==> src/rtl/board_pkg.sv <==
// Board types, figure codes, FSM states and start position.
// Square index is {row[5:3], col[2:0]}; row 0 is the black back rank.
package board_pkg;

  typedef logic [3:0] fig_code_t;

  localparam fig_code_t EMPTY   = 4'h0;
  localparam fig_code_t P_WHITE = 4'h1;
  localparam fig_code_t N_WHITE = 4'h2;
  localparam fig_code_t B_WHITE = 4'h3;
  localparam fig_code_t R_WHITE = 4'h4;
  localparam fig_code_t Q_WHITE = 4'h5;
  localparam fig_code_t K_WHITE = 4'h6;
  localparam fig_code_t P_BLACK = 4'h9;
  localparam fig_code_t N_BLACK = 4'hA;
  localparam fig_code_t B_BLACK = 4'hB;
  localparam fig_code_t R_BLACK = 4'hC;
  localparam fig_code_t Q_BLACK = 4'hD;
  localparam fig_code_t K_BLACK = 4'hE;

  typedef enum logic [1:0] {
    IDLE,
    HELD,
    COMMIT
  } board_state_t;

  localparam fig_code_t INIT_BOARD [64] = '{
    R_BLACK, N_BLACK, B_BLACK, Q_BLACK,
    K_BLACK, B_BLACK, N_BLACK, R_BLACK,
    P_BLACK, P_BLACK, P_BLACK, P_BLACK,
    P_BLACK, P_BLACK, P_BLACK, P_BLACK,
    EMPTY, EMPTY, EMPTY, EMPTY,
    EMPTY, EMPTY, EMPTY, EMPTY,
    EMPTY, EMPTY, EMPTY, EMPTY,
    EMPTY, EMPTY, EMPTY, EMPTY,
    EMPTY, EMPTY, EMPTY, EMPTY,
    EMPTY, EMPTY, EMPTY, EMPTY,
    EMPTY, EMPTY, EMPTY, EMPTY,
    EMPTY, EMPTY, EMPTY, EMPTY,
    P_WHITE, P_WHITE, P_WHITE, P_WHITE,
    P_WHITE, P_WHITE, P_WHITE, P_WHITE,
    R_WHITE, N_WHITE, B_WHITE, Q_WHITE,
    K_WHITE, B_WHITE, N_WHITE, R_WHITE
  };

endpackage

==> src/rtl/board_ctl_click_sync.sv <==
// Button synchronizer and rising-edge detector.
// Ports: clk, rst, btn (async level in), click (1-cycle pulse).
module click_sync (
  input  logic clk,
  input  logic rst,
  input  logic btn,
  output logic click
);

  logic s1;
  logic s2;
  logic s2_q;

  always_ff @(posedge clk or posedge rst) begin
    if (rst) begin
      s1    <= 1'b0;
      s2    <= 1'b0;
      s2_q  <= 1'b0;
      click <= 1'b0;
    end else begin
      s1    <= btn;
      s2    <= s1;
      s2_q  <= s2;
      click <= s2 & ~s2_q;
    end
  end

endmodule

==> src/rtl/board_ctl.sv <==
// Board state owner: click-driven pick-up/drop moves, vblank-only writes.
// Ports: clk, rst, mouse_xpos/ypos/left, vblank, figure_xy -> figure_code; held, held_xy, held_code, move_done.
module board_ctl
  import board_pkg::*;
#(
  parameter int BOARD_X0 = 256,
  parameter int BOARD_Y0 = 128,
  parameter int SQ_LOG2  = 6
) (
  input  logic        clk,
  input  logic        rst,
  input  logic [11:0] mouse_xpos,
  input  logic [11:0] mouse_ypos,
  input  logic        mouse_left,
  input  logic        vblank,
  input  logic [5:0]  figure_xy,
  output logic [3:0]  figure_code,
  output logic        held,
  output logic [5:0]  held_xy,
  output logic [3:0]  held_code,
  output logic        move_done
);

  localparam logic [11:0] X0 = 12'(BOARD_X0);
  localparam logic [11:0] Y0 = 12'(BOARD_Y0);
  localparam logic [11:0] X1 = 12'(BOARD_X0 + (8 << SQ_LOG2));
  localparam logic [11:0] Y1 = 12'(BOARD_Y0 + (8 << SQ_LOG2));

  fig_code_t    board [64];
  board_state_t state, state_n;
  logic         click;
  logic         in_board;
  logic [11:0]  dx, dy;
  logic [5:0]   sq;
  fig_code_t    sq_code;
  logic [5:0]   dst, dst_n;
  logic [5:0]   hxy_n;
  fig_code_t    hc_n;
  logic         held_n, md_n, wr;

  click_sync u_sync (
    .clk   (clk),
    .rst   (rst),
    .btn   (mouse_left),
    .click (click)
  );

  assign in_board = (mouse_xpos >= X0) && (mouse_xpos < X1)
                 && (mouse_ypos >= Y0) && (mouse_ypos < Y1);
  assign dx      = mouse_xpos - X0;
  assign dy      = mouse_ypos - Y0;
  assign sq      = {3'(dy >> SQ_LOG2), 3'(dx >> SQ_LOG2)};
  assign sq_code = board[sq];

  always_comb begin
    state_n = state;
    held_n  = held;
    hxy_n   = held_xy;
    hc_n    = held_code;
    dst_n   = dst;
    md_n    = 1'b0;
    wr      = 1'b0;
    unique case (state)
      IDLE: begin
        if (click && in_board && sq_code != EMPTY) begin
          hxy_n   = sq;
          hc_n    = sq_code;
          held_n  = 1'b1;
          state_n = HELD;
        end
      end
      HELD: begin
        if (click) begin
          if (!in_board || sq == held_xy) begin
            held_n  = 1'b0;
            state_n = IDLE;
          end else begin
            dst_n   = sq;
            state_n = COMMIT;
          end
        end
      end
      COMMIT: begin
        if (vblank) begin
          wr      = 1'b1;
          md_n    = 1'b1;
          held_n  = 1'b0;
          state_n = IDLE;
        end
      end
      default: state_n = IDLE;
    endcase
  end

  always_ff @(posedge clk or posedge rst) begin
    if (rst) begin
      state       <= IDLE;
      held        <= 1'b0;
      held_xy     <= '0;
      held_code   <= '0;
      dst         <= '0;
      move_done   <= 1'b0;
      figure_code <= '0;
    end else begin
      state       <= state_n;
      held        <= held_n;
      held_xy     <= hxy_n;
      held_code   <= hc_n;
      dst         <= dst_n;
      move_done   <= md_n;
      figure_code <= board[figure_xy];
    end
  end

  // Source and destination always differ, so both writes land.
  always_ff @(posedge clk or posedge rst) begin
    if (rst) begin
      for (int i = 0; i < 64; i++) begin
        board[i] <= INIT_BOARD[i];
      end
    end else if (wr) begin
      board[dst]     <= held_code;
      board[held_xy] <= EMPTY;
    end
  end

endmodule

==> config.mk <==
export PLATFORM = asap7
export DESIGN_NAME = board_ctl
export DESIGN_NICKNAME = d
export VERILOG_FILES = /design/src/rtl/board_pkg.sv /design/src/rtl/board_ctl_click_sync.sv /design/src/rtl/board_ctl.sv
export SDC_FILE = /design/constraint.sdc
export NUM_CORES = 1
export LEC_CHECK = 0
export BUFFER_PORTS_ARGS = -buffer_cell BUFx2_ASAP7_75t_R
export CORE_UTILIZATION = 50
export CORNER = TC
export DETAILED_ROUTE_END_ITERATION = 7
export PLACE_DENSITY_LB_ADDON = 0.3
export SYNTH_ARGS = -nofsm -noshare
export SYNTH_HDL_FRONTEND = slang
export SYNTH_SLANG_ARGS = --single-unit
==> constraint.sdc <==
# times in ps, capacitances in fF
create_clock -name clk -period 2230 [get_ports clk]
set_input_delay 446 -clock clk [delete_from_list [all_inputs] [get_ports clk]]
set_output_delay 446 -clock clk [all_outputs]
set_load 0.5 [all_outputs]
# Yosys cells after proc, flatten, opt, wreduce, memory -nomap -nowiden
# Index checks and enable logic that the tools add are counted.
# totals
regBits,284
latch_bits,0
mem_bits_rw,0
mem_bits_ro,0
inputBits,34
out_inout_bits,16
wordCells,142
mem_count,0
# classes
n_addsub,2
mul,0
div_mod_pow,0
order_cmp,10
n_eq_ne,7
n_shift,0
muxes,23
bitwise_logic,9
reduce_logical,16
# ops
operator,n
AND 256 bit,1
bitwise mux 256 bit,1
inverter 256 bit,1
binary-select mux 4 bit (select 6 bit),2
demux 4 bit (select 6 bit),2
"greater-or-equal comparator 7 bit, second input constant",4
inverter 6 -> 7 bit,4
"less-than comparator 12 x 10 -> 1 bit, second input constant",2
2-to-1 mux 4 bit,6
"less-than comparator 7 x 1 -> 1 bit, second input constant",2
"greater-or-equal comparator 12 x 8 -> 1 bit, second input constant",1
"greater-or-equal comparator 12 x 9 -> 1 bit, second input constant",1
"subtractor 9 x 8 -> 9 bit, second input constant",1
"subtractor 9 bit, second input constant",1
2-to-1 mux 2 bit,4
logical AND 1 bit,7
== test 6 bit,1
2-to-1 mux 1 bit,6
"inequality test 2 bit, second input constant",3
case mux 2 bit (3 select lines),1
AND reduction 3 bit,2
AND reduction 5 bit,1
nonzero test 4 bit,1
case mux 1 bit (3 select lines),1
10 further kinds,11

# Longest topological paths before layout
# Gate-level depths: netlist of run 1.
# logic_depth
ltp_word,9
ltp_mapped,10
ltp_nobuf,8

# By module
# Synthesis of run 1 repeated with hierarchy kept, for this count alone.
# hier_totals
cells_unflattened,2113
area_unflattened_um2,290.929
# modules_own_cells
module,n_inst,cells_each,area_per_inst_um2,seq_area_each_um2
board_ctl,1,2103,289.005,106.142
click_sync,1,10,1.925,1.516

# Worst setup path after synthesis of run 1
# Ideal clock, no wire load.
# synth_timing
path_type,input port to flip-flop
from,input port mouse_ypos[6]
to,register held
arrival_ps,706.8
required_ps,2211.1
path_slack_ps,1504.3
stages,9
n_path_buf,1
cell_sequence,BUFx2 > INVx1 > NAND2x1 > OA33x2 > AO21x1 > AND4x2 > NOR2x2 > AOI21x1 > OA21x2
# synth_between
elab_chain_cells,9
word_cells_on_any_way,18
cone_classes,add/sub: 1; order compare: 2; eq/ne: 3; mux: 3; bitwise: 1; reduce/logical: 8
# synth_rtl
element,line,text
start: declaration,board_ctl.sv:13,"input logic [11:0] mouse_ypos,"
subtractor 9 x 8 -> 9 bit,board_ctl.sv:51,assign dy = mouse_ypos - Y0;
inverter 6 -> 7 bit (not written as such),board_ctl.sv:53,assign sq_code = board[sq];
binary-select mux 4 bit (select 6 bit),board_ctl.sv:53,
2-to-1 mux 4 bit (not written as such) (2 in a row),board_ctl.sv:53,
nonzero test 4 bit,board_ctl.sv:65,if (click && in_board && sq_code != EMPTY) begin
logical AND 1 bit,board_ctl.sv:65,
inequality test 2 bit (no source line),--,
AND reduction 5 bit (no source line) *,--,
end signal: assignment,board_ctl.sv:106,held <= held_n;
end: declaration,board_ctl.sv:18,"output logic held,"
# Mark *: on every way between the ends. The rest lies on a longest branch, timed or not. The select of a mux whose other input is x is not followed.
# A chain may end at the register's enable or synchronous reset.

# Worst setup path in the final report of run 1
# layout_timing
from,input port mouse_xpos[6]
to,register held_xy[2]
# layout_between
elab_chain_cells,8
word_cells_on_any_way,14
cone_classes,add/sub: 1; order compare: 2; mux: 3; bitwise: 1; reduce/logical: 7
# layout_rtl
element,line,text
start: declaration,board_ctl.sv:12,"input logic [11:0] mouse_xpos,"
subtractor 9 bit,board_ctl.sv:50,assign dx = mouse_xpos - X0;
inverter 6 -> 7 bit (not written as such),board_ctl.sv:53,
binary-select mux 4 bit (select 6 bit),board_ctl.sv:53,
2-to-1 mux 4 bit (not written as such) (2 in a row),board_ctl.sv:53,
nonzero test 4 bit,board_ctl.sv:65,
logical AND 1 bit,board_ctl.sv:65,
AND reduction 2 bit (no source line),--,
end signal: assignment,board_ctl.sv:107,held_xy <= hxy_n;
end: declaration,board_ctl.sv:19,"output logic [5:0] held_xy,"
# Parallel ways exist; a longest one is shown, timed or not. The select of a mux whose other input is x is not followed.

==> results of run 1 <==
per-stage QoR:
stage | instance area (um^2) | hold WS [ps] | cells
6_report | 310 | 48.3 | 2521
5_1_grt | 310 | 49.7 | 2521
4_1_cts | 310 | 48.5 | 2521
3_5_place_dp | 303 | 48.9 | 2490
3_3_place_gp | 303 | 49.4 | 2490
2_1_floorplan | 307 | 46.6 | 2434
worst reg2reg max path, stage by stage, from the launching register on:
cell,delay [ps]
DFFASRHQNx1,65
INVx1,24
OR3x1,56
INVx1,62
AND4x1,155
NAND2x1,45
AND2x2,34
AOI211x1,14
flip-flops by register name, indices dropped and copies added (netlist names):
name,count
board,256
dst,6
held_xy,6
figure_code,4
held_code,4
state,2
held,1
move_done,1
u_sync.click,1
u_sync.s1,1
u_sync.s2,1
u_sync.s2_q,1
cells by family (layout without fill, tap and decap cells):
family          count (synthesis)  after routing  share of synthesized area
other cells                     1            284                   0.000148
compound gates                641            641                      0.300
xor+xnor                        8              8                    0.00440
flops                         284            284                      0.365
buf+inv                       374            283                     0.0778
simple gates                  843            843                      0.253
cells in the final DEF (no fill, tap or decap), drive strengths merged, types with 3 or more instances in the layout:
master,count
TIEHI,284
OA211,190
AO222,4
OA33,16
OA21,23
AND2,212
NOR2,39
DFFASRHQN,284
AO22,4
OR3,71
AO221,25
AO21,108
BUF,92
AO211,5
AOI211,256
AND4,20
INV,191
OR2,11
AND3,214
XNOR2,6
OR5,3
OR4,8
NAND2,264
OAI22,8
power groups by stage:
stage          clock network (mW)  logic (mW)  registers, mW
2_1_floorplan                   0      0.0485          0.138
3_3_place_gp                    0      0.0537          0.139
3_5_place_dp                    0      0.0540          0.139
4_1_cts                     0.119      0.0541          0.136
5_1_grt                     0.123      0.0570          0.136
6_report                    0.119      0.0551          0.136
layout make-up:
type	count	area [um^2]	area share
Timing Repair Buffer	64	5.26	0.0170
Inverter	188	8.31	0.0268
Clock inverter	3	0.292	0.000940
Clock buffer	28	6.78	0.0219
Tap cell	178	5.19	0.0167
Sequential cell	284	108	0.347
Multi-Input combinational cell	1492	164	0.530
Tie cell	284	12.4	0.0400
worst min path at each step:
stage	from	to	slack [ps]	cells after the start
6_report	u_sync.s1	u_sync.s2	48	1
2_1_floorplan	u_sync.s1	u_sync.s2	47	1
3_5_place_dp	u_sync.s1	u_sync.s2	49	1
4_1_cts	u_sync.s1	u_sync.s2	48	1
3_3_place_gp	u_sync.s1	u_sync.s2	49	1
5_1_grt	u_sync.s1	u_sync.s2	50	1
metal layers:
metal,global-route usage,up-vias,part of all wire
M1,-,7731,-
M2,0.316,12700,0.32
M3,0.281,1951,0.51
M4,0.0317,140,0.15
M5,0.0178,2,0.020
M6,0,0,0.00051
M7,0,-,0
==> flow_metrics.py, run 1 <==
metrics = {
    "outcome": {
        "outcome": "complete, no violations",
    },
    "placed_design": {
        "dp_slack_ps": 1334,
        "dp_hpwl_mm": 5.28,
        "place.gp.congestion": 0.589,
        "port-buffer-count": 37,
    },
    "yosys": {
        "syn_inst": 2151,
        "synthTopCellsByArea": "DFFASRHQNx1 (37%), AOI211x1 (15%), NAND2x1 (7.8%), OA211x2 (7.5%), AND3x1 (6.3%)",
        "syn_area_per_cell_um2": 0.137,
        "yosys.cell_types.count": 38,
        "syn_area_um2": 295,
        "synthTopCellsByCount": "DFFASRHQNx1 (284), NAND2x1 (264), AOI211x1 (256), AND3x1 (214), AND2x2 (211)",
        "ys.flop_type": "DFFASRHQNx1",
        "yosys.cell_count.top_type": "DFFASRHQNx1",
        "synth_seq_area_share": 0.365,
        "async_reset_ff_frac": 1.00,
        "synth_top_area_frac": 0.365,
        "yosys_warnings": 1,
        "synth-seq-cells": 284,
        "synth_top_area_cell": "DFFASRHQNx1",
    },
    "setup_path": {
        "end_kind": "register",
        "cpPeakStageDelay_ps": 108,
        "reg2reg_slack_ps": 1752,
        "r2r-end": "board[28]",
        "crit_buf_inv": 3,
        "cp.arrival_ps": 934,
        "cp_max_fo": 65,
        "crit_chain": "BUFx3 -> INVx2 -> BUFx3 -> OA211x2 -> OA33x2 -> AO21x1 -> AND4x2 -> NOR2x2 -> AOI21x1 -> OA21x2",
        "critPathKind": "input port to register",
        "cpMostUsedCell": "BUFx3",
        "slowest_stage": "OA211x2",
        "start_kind": "input port",
        "r2r-start": "state[0]",
        "cp-endpoint": "held_xy[2]",
        "cp_num_cells": 10,
        "crit_family": "compound AO/OA/AOI/OAI gates",
        "cp-startpoint": "mouse_xpos[6]",
        "worstPathRequired_ps": 2309,
        "r2r_cells": 7,
    },
    "clock_tree": {
        "root_buffer": "BUFx8",
        "tritoncts": "done",
        "cts_max_path_buffers": 3,
        "clk_latency_ps": 92,
        "cts_buffers": 18,
        "clock-sinks": 284,
        "cts.clk_slew.worst_paths_ps": 15,
        "cts_resized": 0,
        "postCtsHoldBufs": 0,
        "htreeDepth": 1,
        "cts_setup_buffers": 0,
    },
    "pwr": {
        "switchingPower_mw": 0.0967,
        "clockPowerShare": 0.383,
        "p_total_mw": 0.309,
        "p_leak_nw": 230,
        "power_density_nw_per_um2": 998,
        "share_comb_of_total_power": 0.178,
        "switching_share": 0.312,
        "seq_power_share": 0.439,
        "intPower_mw": 0.213,
        "ir_drop_v": 0.000723,
    },
    "sta": {
        "relSlewSlack": 0.0466,
        "setup_ws_ps": 1375,
        "fmax_mhz": 1170,
        "finalHoldViolCount": 0,
        "setup_viol": 0,
        "period_share": 0.383,
        "tns_ps": 0,
        "slew_viol_final": 0,
        "clock_skew_ps": 10.2,
        "worst_pin_slew_ps": 305,
        "period_minus_slack_ps": 855,
        "rsz0062_at_grt": "no",
    },
    "global_route": {
        "grt_max_degree": 122,
        "grt_usage": 0.133,
        "grt_pass1_wl_mm": 11.6,
        "grt-ovfl-total": 0,
        "grt_pass1_vias": 19300,
    },
    "finish": {
        "syn2layout_area_growth_pct": 5.18,
        "drive_gt1_frac": 0.245,
        "fin_util": 0.532,
        "fill_cells": 2977,
        "fin_nets": 2366,
        "diodes": 0,
    },
    "detailed_routing": {
        "wl_mm": 7.90,
        "m4WireLength_mm": 1.16,
        "wirelength_m2_mm": 2.55,
        "drtIter0Drc": 743,
        "dr.pass1.iters": 6,
        "vias_per_cell": 8.92,
        "m3_length_mm": 4.02,
        "num_vias": 22500,
        "wl_per_cell_um": 3.13,
        "antenna_left": 0,
        "drc": 0,
    },
    "min_path": {
        "hold_path_class": "register to register",
    },
    "floorplan": {
        "die_w_um": 26.3,
        "die_h_um": 26.3,
        "die_area_um2": 691,
        "io_pins": 50,
        "std_cell_rows": 89,
        "start_util": 0.506,
        "fp.coreArea_um2": 583,
    },
    "job": {
        "cap_viol_max_count": 0,
    },
}
Power figures use the tool's default switching activity.
==> run 2, diff against run 1 <==
--- a/config.mk
+++ b/config.mk
@@ -5,6 +5,7 @@
 export SDC_FILE = /design/constraint.sdc
 export NUM_CORES = 1
 export LEC_CHECK = 0
+export ABC_AREA = 1
 export BUFFER_PORTS_ARGS = -buffer_cell BUFx2_ASAP7_75t_R
 export CORE_UTILIZATION = 50
 export CORNER = TC
==> constraint.sdc (replaced) <==
# times in ps, capacitances in fF
create_clock -name clk -period 860 [get_ports clk]
set_input_delay 172 -clock clk [delete_from_list [all_inputs] [get_ports clk]]
set_output_delay 172 -clock clk [all_outputs]
set_load 0.5 [all_outputs]
==> flow_metrics.py, run 2 <==
metrics = {
    "yosys": {
        "synth_top_area_frac": 0.371,
        "yosys.cell_types.count": 33,
        "synth-seq-cells": 284,
        "yosys.cell_count.top_type": "NAND2x1",
        "synthTopCellsByCount": "NAND2x1 (400), DFFASRHQNx1 (284), AO21x1 (263), OA211x2 (257), AOI21x1 (179)",
        "synth_top_area_cell": "DFFASRHQNx1",
        "ys.flop_type": "DFFASRHQNx1",
        "async_reset_ff_frac": 1.00,
        "yosys_warnings": 1,
        "synthTopCellsByArea": "DFFASRHQNx1 (37%), NAND2x1 (12%), OA211x2 (10%), AO21x1 (7.9%), AOI21x1 (7.2%)",
        "synth_seq_area_share": 0.371,
        "syn_area_um2": 290,
        "syn_inst": 2232,
        "syn_area_per_cell_um2": 0.130,
    },
    "clock_tree": {
        "tritoncts": "done",
        "cts_max_path_buffers": 3,
        "cts_buffers": 18,
        "root_buffer": "BUFx8",
        "cts_resized": 0,
        "clk_latency_ps": 91,
        "cts_setup_buffers": 0,
        "cts.clk_slew.worst_paths_ps": 15,
        "clock-sinks": 284,
        "htreeDepth": 1,
        "postCtsHoldBufs": 0,
    },
    "setup_path": {
        "cp_max_fo": 61,
        "slowest_stage": "INVx4",
        "critPathKind": "input port to register",
        "crit_chain": "BUFx4 -> INVx4 -> BUFx6f -> NAND2x1 -> AOI21x1 -> AOI21x1 -> OAI21x1 -> AOI21x1 -> NOR2x1 -> OAI21x1 -> NOR2x1 -> AOI21x1 -> NAND2x2 -> NAND2x1 -> OA21x2",
        "cp-endpoint": "held_code[0]",
        "reg2reg_slack_ps": 362,
        "start_kind": "input port",
        "r2r-start": "state[1]",
        "end_kind": "register",
        "cp-startpoint": "mouse_xpos[6]",
        "worstPathRequired_ps": 926,
        "r2r-end": "board[24]",
        "cpPeakStageDelay_ps": 84,
        "r2r_cells": 7,
        "cpMostUsedCell": "AOI21x1",
        "cp.arrival_ps": 779,
    },
    "global_route": {
        "grt_pass1_vias": 19400,
        "grt_max_degree": 142,
        "grt-ovfl-total": 0,
        "grt_pass1_wl_mm": 11.7,
        "grt_usage": 0.138,
    },
    "finish": {
        "fin_nets": 2412,
        "final_common_cell": "NAND2x1",
        "syn2layout_area_growth_pct": 4.32,
        "fin_cells": 2565,
        "largestRegisters": "board: 256 flops, dst: 6 flops, held_xy: 6 flops",
        "max_flop_register": "board",
        "diodes": 0,
        "drive_gt1_frac": 0.211,
        "fin_util": 0.530,
        "largest_reg_flops": 256,
        "layout_common_cells": "NAND2x1 (400), DFFASRHQNx1 (284), TIEHIx1 (284), AO21x1 (263), OA211x2 (257)",
    },
    "placed_design": {
        "place.gp.congestion": 0.604,
        "port-buffer-count": 37,
        "place_inst": 2534,
        "dp_hpwl_mm": 4.95,
    },
    "sta": {
        "finalHoldViolCount": 0,
        "tns_ps": 0,
        "setup_viol": 0,
        "clock_skew_ps": 10.2,
        "whs_ps": 48.3,
        "rsz0062_at_grt": "no",
        "relSlewSlack": 0.0892,
        "worst_pin_slew_ps": 291,
        "slew_viol_final": 0,
        "period_share": 0.829,
        "fmax_mhz": 1400,
        "period_minus_slack_ps": 713,
    },
    "detailed_routing": {
        "m4WireLength_mm": 1.23,
        "num_vias": 22600,
        "vias_per_cell": 8.81,
        "drc": 0,
        "wl_mm": 7.95,
        "wl_per_cell_um": 3.10,
        "antenna_left": 0,
        "m3_length_mm": 3.92,
        "dr.pass1.iters": 6,
        "wirelength_m2_mm": 2.62,
        "drtIter0Drc": 656,
    },
    "outcome": {
        "outcome": "complete, no violations",
    },
    "floorplan": {
        "start_util": 0.508,
        "io_pins": 50,
        "die_area_um2": 681,
        "fp.coreArea_um2": 571,
        "std_cell_rows": 88,
        "die_w_um": 26.1,
        "die_h_um": 26.1,
    },
    "pwr": {
        "share_comb_of_total_power": 0.189,
        "seq_power_share": 0.418,
        "p_leak_nw": 229,
        "ir_drop_v": 0.00192,
        "switchingPower_mw": 0.254,
        "power_density_nw_per_um2": 2640,
        "intPower_mw": 0.544,
        "switching_share": 0.319,
        "clockPowerShare": 0.393,
    },
    "min_path": {
        "hold_path_class": "register to register",
    },
    "job": {
        "cap_viol_max_count": 0,
    },
}
-- run 2: worst min-delay path by stage --
stage,startpoint,to,slack [ps],depth (start not counted)
5_1_grt,u_sync.s2,u_sync.s2_q,50,1
4_1_cts,u_sync.s2,u_sync.s2_q,49,1
6_report,u_sync.s1,u_sync.s2,48,1
2_1_floorplan,u_sync.s1,u_sync.s2,47,1
3_5_place_dp,u_sync.s2,u_sync.s2_q,49,1
3_3_place_gp,u_sync.s1,u_sync.s2,48,1
-- run 2: critical path, delay by kind of cell --
| family | cells | cell delay, ps |
|---|---|---|
| AOI/OAI and AO/OA | 7 | 146 |
| buffers and inverters | 3 | 222 |
| and+or+nand+nor | 5 | 142 |
-- run 2: area by class of cell --
type,count,area (um^2)
Clock buffer,29,6.95
Timing Repair Buffer,60,5.35
Tap cell,176,5.13
Sequential cell,284,108
Multi-Input combinational cell,1617,160
Fill cell,2953,268
Tie cell,284,12.4
Clock inverter,2,0.306
Inverter,113,5.26
-- run 2: layer usage --
metal  vias up  share of wire  GRT usage
M7           -              0          0
M6           0        0.00025          0
M5           2          0.023     0.0213
M4         107           0.16     0.0335
M3        2028           0.49      0.279
M2       12700           0.33      0.340
M1        7718              -          -
-- run 2: logic make-up after synthesis --
| group | count (synthesis) | share of synthesized area |
|---|---|---|
| AND/OR/NAND/NOR | 736 | 0.223 |
| other | 1 | 0.000151 |
| buffers and inverters | 330 | 0.0787 |
| flip-flops | 284 | 0.371 |
| AO/OA/AOI/OAI | 873 | 0.323 |
| XOR/XNOR | 8 | 0.00442 |
-- run 2: power by group through the flow --
| stage | clock (mW) | combinational, mW | sequential, mW |
|---|---|---|---|
| 6_report | 0.314 | 0.151 | 0.333 |
| 5_1_grt | 0.325 | 0.156 | 0.333 |
| 4_1_cts | 0.314 | 0.148 | 0.333 |
| 3_5_place_dp | 0 | 0.148 | 0.341 |
| 3_3_place_gp | 0 | 0.147 | 0.341 |
| 2_1_floorplan | 0 | 0.127 | 0.341 |
-- run 2: per-stage QoR --
stage	area, um^2	worst slack (ps)	power (mW)
global placement	296	118	0.488
finish	303	147	0.798
CTS	303	219	0.796
global route	303	151	0.815
detailed placement	296	115	0.489
floorplan	303	99.8	0.468
